===== config.mk =====
export PLATFORM = asap7
export DESIGN_NAME = serial_adder_ctrl
export DESIGN_NICKNAME = d
export VERILOG_FILES = /design/src/rtl/serial_adder_ctrl.sv
export SDC_FILE = /design/constraint.sdc
export NUM_CORES = 1
export LEC_CHECK = 0
export BUFFER_PORTS_ARGS = -buffer_cell BUFx2_ASAP7_75t_R
export CAP_MARGIN = 20
export CORE_MARGIN = 1
export CORE_UTILIZATION = 50
export CORNER = WC
export DETAILED_ROUTE_END_ITERATION = 12
export PLACE_DENSITY = 0.72
export SLEW_MARGIN = 20
export SYNTH_ARGS = -nofsm -noshare
export SYNTH_HDL_FRONTEND = slang
export SYNTH_SLANG_ARGS = --single-unit

===== constraint.sdc =====
# times in ps, capacitances in fF
create_clock -name clk -period 915 [get_ports clk]
set_clock_uncertainty 5 [all_clocks]
set_input_delay 137.25 -clock clk [delete_from_list [all_inputs] [get_ports clk]]
set_output_delay 137.25 -clock clk [all_outputs]
set_load 3 [all_outputs]

===== src/rtl/serial_adder_ctrl.sv =====
// Bit-serial add/subtract sequencer. A single 1-bit full adder cell is reused
// once per clock, LSB first, and only completed results reach the sum output.

module full_adder (
  input  logic a,
  input  logic b,
  input  logic carryin,
  output logic sum,
  output logic carryout
);
  assign sum      = a ^ b ^ carryin;
  assign carryout = (a & b) | (carryin & (a ^ b));
endmodule

module serial_adder_ctrl #(
  parameter int WIDTH = 8
) (
  input  logic             clk,
  input  logic             rst_n,
  input  logic             start,
  input  logic             sub,
  input  logic [WIDTH-1:0] a,
  input  logic [WIDTH-1:0] b,
  input  logic             carryin,
  output logic             busy,
  output logic             done,
  output logic [WIDTH-1:0] sum,
  output logic             carryout,
  output logic             overflow
);
  localparam int CW = $clog2(WIDTH);

  typedef enum logic [1:0] {IDLE, RUN, DONE} state_t;

  state_t           state_q, state_d;
  logic [CW-1:0]    cnt_q, cnt_d;
  logic             c_q, c_d;
  logic [WIDTH-1:0] opa_q, opa_d;
  logic [WIDTH-1:0] opb_q, opb_d;
  logic [WIDTH-1:0] shift_q, shift_d;
  logic [WIDTH-1:0] sum_q, sum_d;
  logic             cout_q, cout_d;
  logic             ovf_q, ovf_d;
  logic             cell_sum, cell_cout;
  logic             accept, last_bit;

  full_adder u_cell (
    .a        (opa_q[0]),
    .b        (opb_q[0]),
    .carryin  (c_q),
    .sum      (cell_sum),
    .carryout (cell_cout)
  );

  // A new request is taken in IDLE and also in DONE, giving back-to-back operation.
  assign accept   = (state_q != RUN) && start;
  assign last_bit = (state_q == RUN) && (cnt_q == CW'(WIDTH - 1));

  // NOTE: non-blocking assignments for every register so all state updates
  // see pre-edge values; the datapath is reset too, so no stale operand leaks.
  always_ff @(posedge clk or negedge rst_n) begin
    if (!rst_n) begin
      state_q <= IDLE;
      cnt_q   <= '0;
      c_q     <= 1'b0;
      opa_q   <= '0;
      opb_q   <= '0;
      shift_q <= '0;
      sum_q   <= '0;
      cout_q  <= 1'b0;
      ovf_q   <= 1'b0;
    end else begin
      state_q <= state_d;
      cnt_q   <= cnt_d;
      c_q     <= c_d;
      opa_q   <= opa_d;
      opb_q   <= opb_d;
      shift_q <= shift_d;
      sum_q   <= sum_d;
      cout_q  <= cout_d;
      ovf_q   <= ovf_d;
    end
  end

  // NOTE: every combinational output gets a default first so no latch is inferred.
  always_comb begin
    state_d = state_q;
    unique case (state_q)
      IDLE, DONE: state_d = start ? RUN : IDLE;
      RUN:        if (last_bit) state_d = DONE;
      default:    state_d = IDLE;
    endcase
  end

  always_comb begin
    cnt_d   = cnt_q;
    c_d     = c_q;
    opa_d   = opa_q;
    opb_d   = opb_q;
    shift_d = shift_q;
    sum_d   = sum_q;
    cout_d  = cout_q;
    ovf_d   = ovf_q;
    if (accept) begin
      // Subtract is a + ~b + ~carryin, i.e. a - b - borrow_in.
      opa_d = a;
      opb_d = sub ? ~b : b;
      c_d   = carryin ^ sub;
      cnt_d = '0;
    end else if (state_q == RUN) begin
      shift_d = {cell_sum, shift_q[WIDTH-1:1]};
      c_d     = cell_cout;
      opa_d   = opa_q >> 1;
      opb_d   = opb_q >> 1;
      if (last_bit) begin
        sum_d  = {cell_sum, shift_q[WIDTH-1:1]};
        cout_d = cell_cout;
        ovf_d  = c_q ^ cell_cout;
      end else begin
        cnt_d = cnt_q + 1'b1;
      end
    end
  end

  always_comb begin
    busy = (state_q == RUN);
    done = (state_q == DONE);
  end

  assign sum      = sum_q;
  assign carryout = cout_q;
  assign overflow = ovf_q;

endmodule


==> impl_metrics.json <==
{
  "cts_made_buffers": 5,
  "holdBufCountCts": 0,
  "port_buffers": 32,
  "worstSetupPathType": "register to output pin",
  "grtUsagem2_pct": 14.7,
  "cts_tree": "built",
  "clk_pin_slew_ps": 50,
  "diodes": 0,
  "clockBufferDepth": 2,
  "min_period_ps": 707,
  "synth_warnings": 1,
  "ys_ff_latch": 39,
  "ant_nets": 0,
  "reg2regPathDepth": 4,
  "place_area_um2": 35.2,
  "slew_headroom_pct": 31.6,
  "cpPeakStageDelay_ps": 187,
  "io_pins": 33,
  "busiest_layer": "M2",
  "cp.arrival_ps": 565,
  "dr_wl_m4_um": 47,
  "die-width_um": 9.86,
  "setup_viol": 0,
  "peakVddDrop_mv": 1.31,
  "use_m3_pct": 12.0,
  "firstDrtPassIters": 3,
  "maxCapViolCount": 0,
  "finalWirelength_um": 498,
  "rrSetupSlack_ps": 428,
  "leakage_nw": 301,
  "finalCritPeriodShare_pct": 77.2,
  "ys_seq_area_share_pct": 47.8,
  "cp_cell_sequence": "INVx3, NAND2x2, INVx2, BUFx2",
  "hp-class": "primary input to async pin",
  "row_count": 28,
  "via_per_inst": 6.34,
  "start_util_pct": 52.2,
  "avgSynthCellArea_um2": 0.152,
  "postCtsSetupBuffers": 0,
  "max_freq_mhz": 1410,
  "grt_pass1_wl_um": 812,
  "die_h_um": 9.86,
  "synth_area_um2": 30.9,
  "use_m4_pct": 2.36,
  "pre_cts_ws_ps": 309,
  "grt_max_degree": 27,
  "timing.rr.start": "state_q[0]$_DFFE_PN0P_",
  "fin_nets": 286,
  "outcome": "finished, final reports clean",
  "wl_m2_um": 188,
  "place_congestion": 0.537,
  "synth_cells": 203,
  "insertion_delay_ps": 78,
  "syn2layout_area_growth_pct": 16.4,
  "worstPathRequired_ps": 773,
  "crit_slowest_cell": "DFFASRHQNx1",
  "grt_overflow_total": 0,
  "path_delay_family": "buffers and inverters",
  "layout-drive-gt1-share_pct": 36.6,
  "grt_setup_unrepaired": "false",
  "r2r-end": "shift_q[2]$_DFFE_PN0P_",
  "drc": 0,
  "hold_violations": 0,
  "clock-sinks": 39,
  "cp_max_fo": 21,
  "worst_setup_path_end_kind": "output pin",
  "core_um2": 59.2,
  "path_buf_inv": 3,
  "routedWlPerCell_um": 1.55,
  "tns_ps": 0,
  "root_buffer": "BUFx2",
  "p_total_mw": 0.200,
  "maxSlewViolCount": 0,
  "start_kind": "register",
  "setup_ws_ps": 208,
  "place_inst": 313,
  "worst_pin_slew_ps": 219,
  "p_per_area_nw_per_um2": 5570,
  "vias": 2036,
  "wl_m3_um": 234,
  "grtUsageTotal_pct": 6.49,
  "dp.final_hpwl_um": 377,
  "ys_types": 31,
  "cts_resized": 0,
  "fin_util_pct": 60.8,
  "fin_worst_hold_slack_ps": 50.2,
  "h-tree-depth": 2,
  "dieArea_um2": 97.3,
  "finalNonFillerCells": 321,
  "drt_iter0_drc": 23,
  "grt_pass1_vias": 1839,
  "design_area_um2": 36.0
}
[flip-flops by register name, summed over array words and instances (netlist names)]
signal,count
carryout,1
shift_q,7
opa_q,8
opb_q,8
overflow,1
sum,8
c_q,1
state_q,2
cnt_q,3
[power breakdown]
| part | switching (mW) | internal (mW) |
|---|---|---|
| combinational | 0.0464 | 0.0481 |
| sequential | 0.0145 | 0.0682 |
| clock | 0.0119 | 0.0109 |
[cell usage after synthesis]
| cell | number | area (um^2) |
|---|---|---|
| AND2x2 | 8 | 0.700 |
| AND4x2 | 1 | 0.117 |
| AND5x1 | 1 | 0.117 |
| AO21x1 | 1 | 0.0875 |
| AO221x1 | 7 | 1.02 |
| AO22x1 | 8 | 1.05 |
| AO32x1 | 1 | 0.117 |
| AOI221x1 | 1 | 0.204 |
| AOI22x1 | 2 | 0.292 |
| BUFx2 | 10 | 0.729 |
| BUFx3 | 4 | 0.350 |
| BUFx4f | 1 | 0.117 |
| BUFx6f | 4 | 0.583 |
| DFFASRHQNx1 | 39 | 14.8 |
| FAx1 | 1 | 0.204 |
| INVx1 | 31 | 1.36 |
| INVx2 | 1 | 0.0583 |
| INVx3 | 3 | 0.219 |
| NAND2x1 | 3 | 0.262 |
| NAND2x2 | 1 | 0.146 |
| NOR2x1 | 8 | 0.700 |
| OA211x2 | 3 | 0.350 |
| OA21x2 | 25 | 2.55 |
| OAI22x1 | 7 | 1.02 |
| OR2x2 | 3 | 0.262 |
| OR3x1 | 8 | 0.700 |
| OR5x1 | 10 | 1.17 |
| TIEHIx1 | 1 | 0.0437 |
| XNOR2x1 | 1 | 0.175 |
| XNOR2x2 | 7 | 1.12 |
| XOR2x2 | 2 | 0.321 |
[metal layers]
| layer | up-vias | share of wire, % |
|---|---|---|
| M1 | 768 | - |
| M2 | 1110 | 38 |
| M3 | 129 | 47 |
| M4 | 29 | 9.4 |
| M5 | 0 | 5.6 |
| M6 | 0 | 0 |
| M7 | - | 0 |
[how the worst max path moves through the flow]
stage                           startpoint  endpoint  slack (ps)  depth (start not counted)
finish              state_q[0]$_DFFE_PN0P_      busy         208                          4
global route        state_q[0]$_DFFE_PN0P_      busy         177                          4
CTS                 state_q[0]$_DFFE_PN0P_      busy         212                          4
detailed placement  state_q[0]$_DFFE_PN0P_      busy         309                          4
global placement    state_q[0]$_DFFE_PN0P_      busy         311                          4
floorplan           state_q[1]$_DFFE_PN0P_      done         534                          3
[area by class of cell]
cell class,instances,area (um^2)
inverters,35,1.63
multi-input cells,109,12.7
tie cells,39,1.71
clock buffers,8,0.787
fillers,347,23.2
repair buffers,35,2.76
well taps,56,1.63
flip-flops and latches,39,14.8
[cells by family after synthesis]
group	after synthesis	synth area share, %
simple gates	43	13.5
compound gates	55	21.6
other cells	1	0.141
flops	39	47.8
fa+ha+maj	1	0.660
buf+inv	54	11.0
xor+xnor	10	5.23
[cell usage in the layout (no fill, tap or decap), types with 7 or more instances in the layout]
cell type	synthesis	layout
DFFASRHQNx1	39	39
OR3x1	8	8
INVx1	31	31
BUFx2	10	39
OAI22x1	7	7
AO221x1	7	7
OR5x1	10	10
XNOR2x2	7	7
AND2x2	8	8
NOR2x1	8	8
AO22x1	8	8
TIEHIx1	1	39
OA21x2	25	25
No activity file was read; power rests on OpenSTA's default activity.
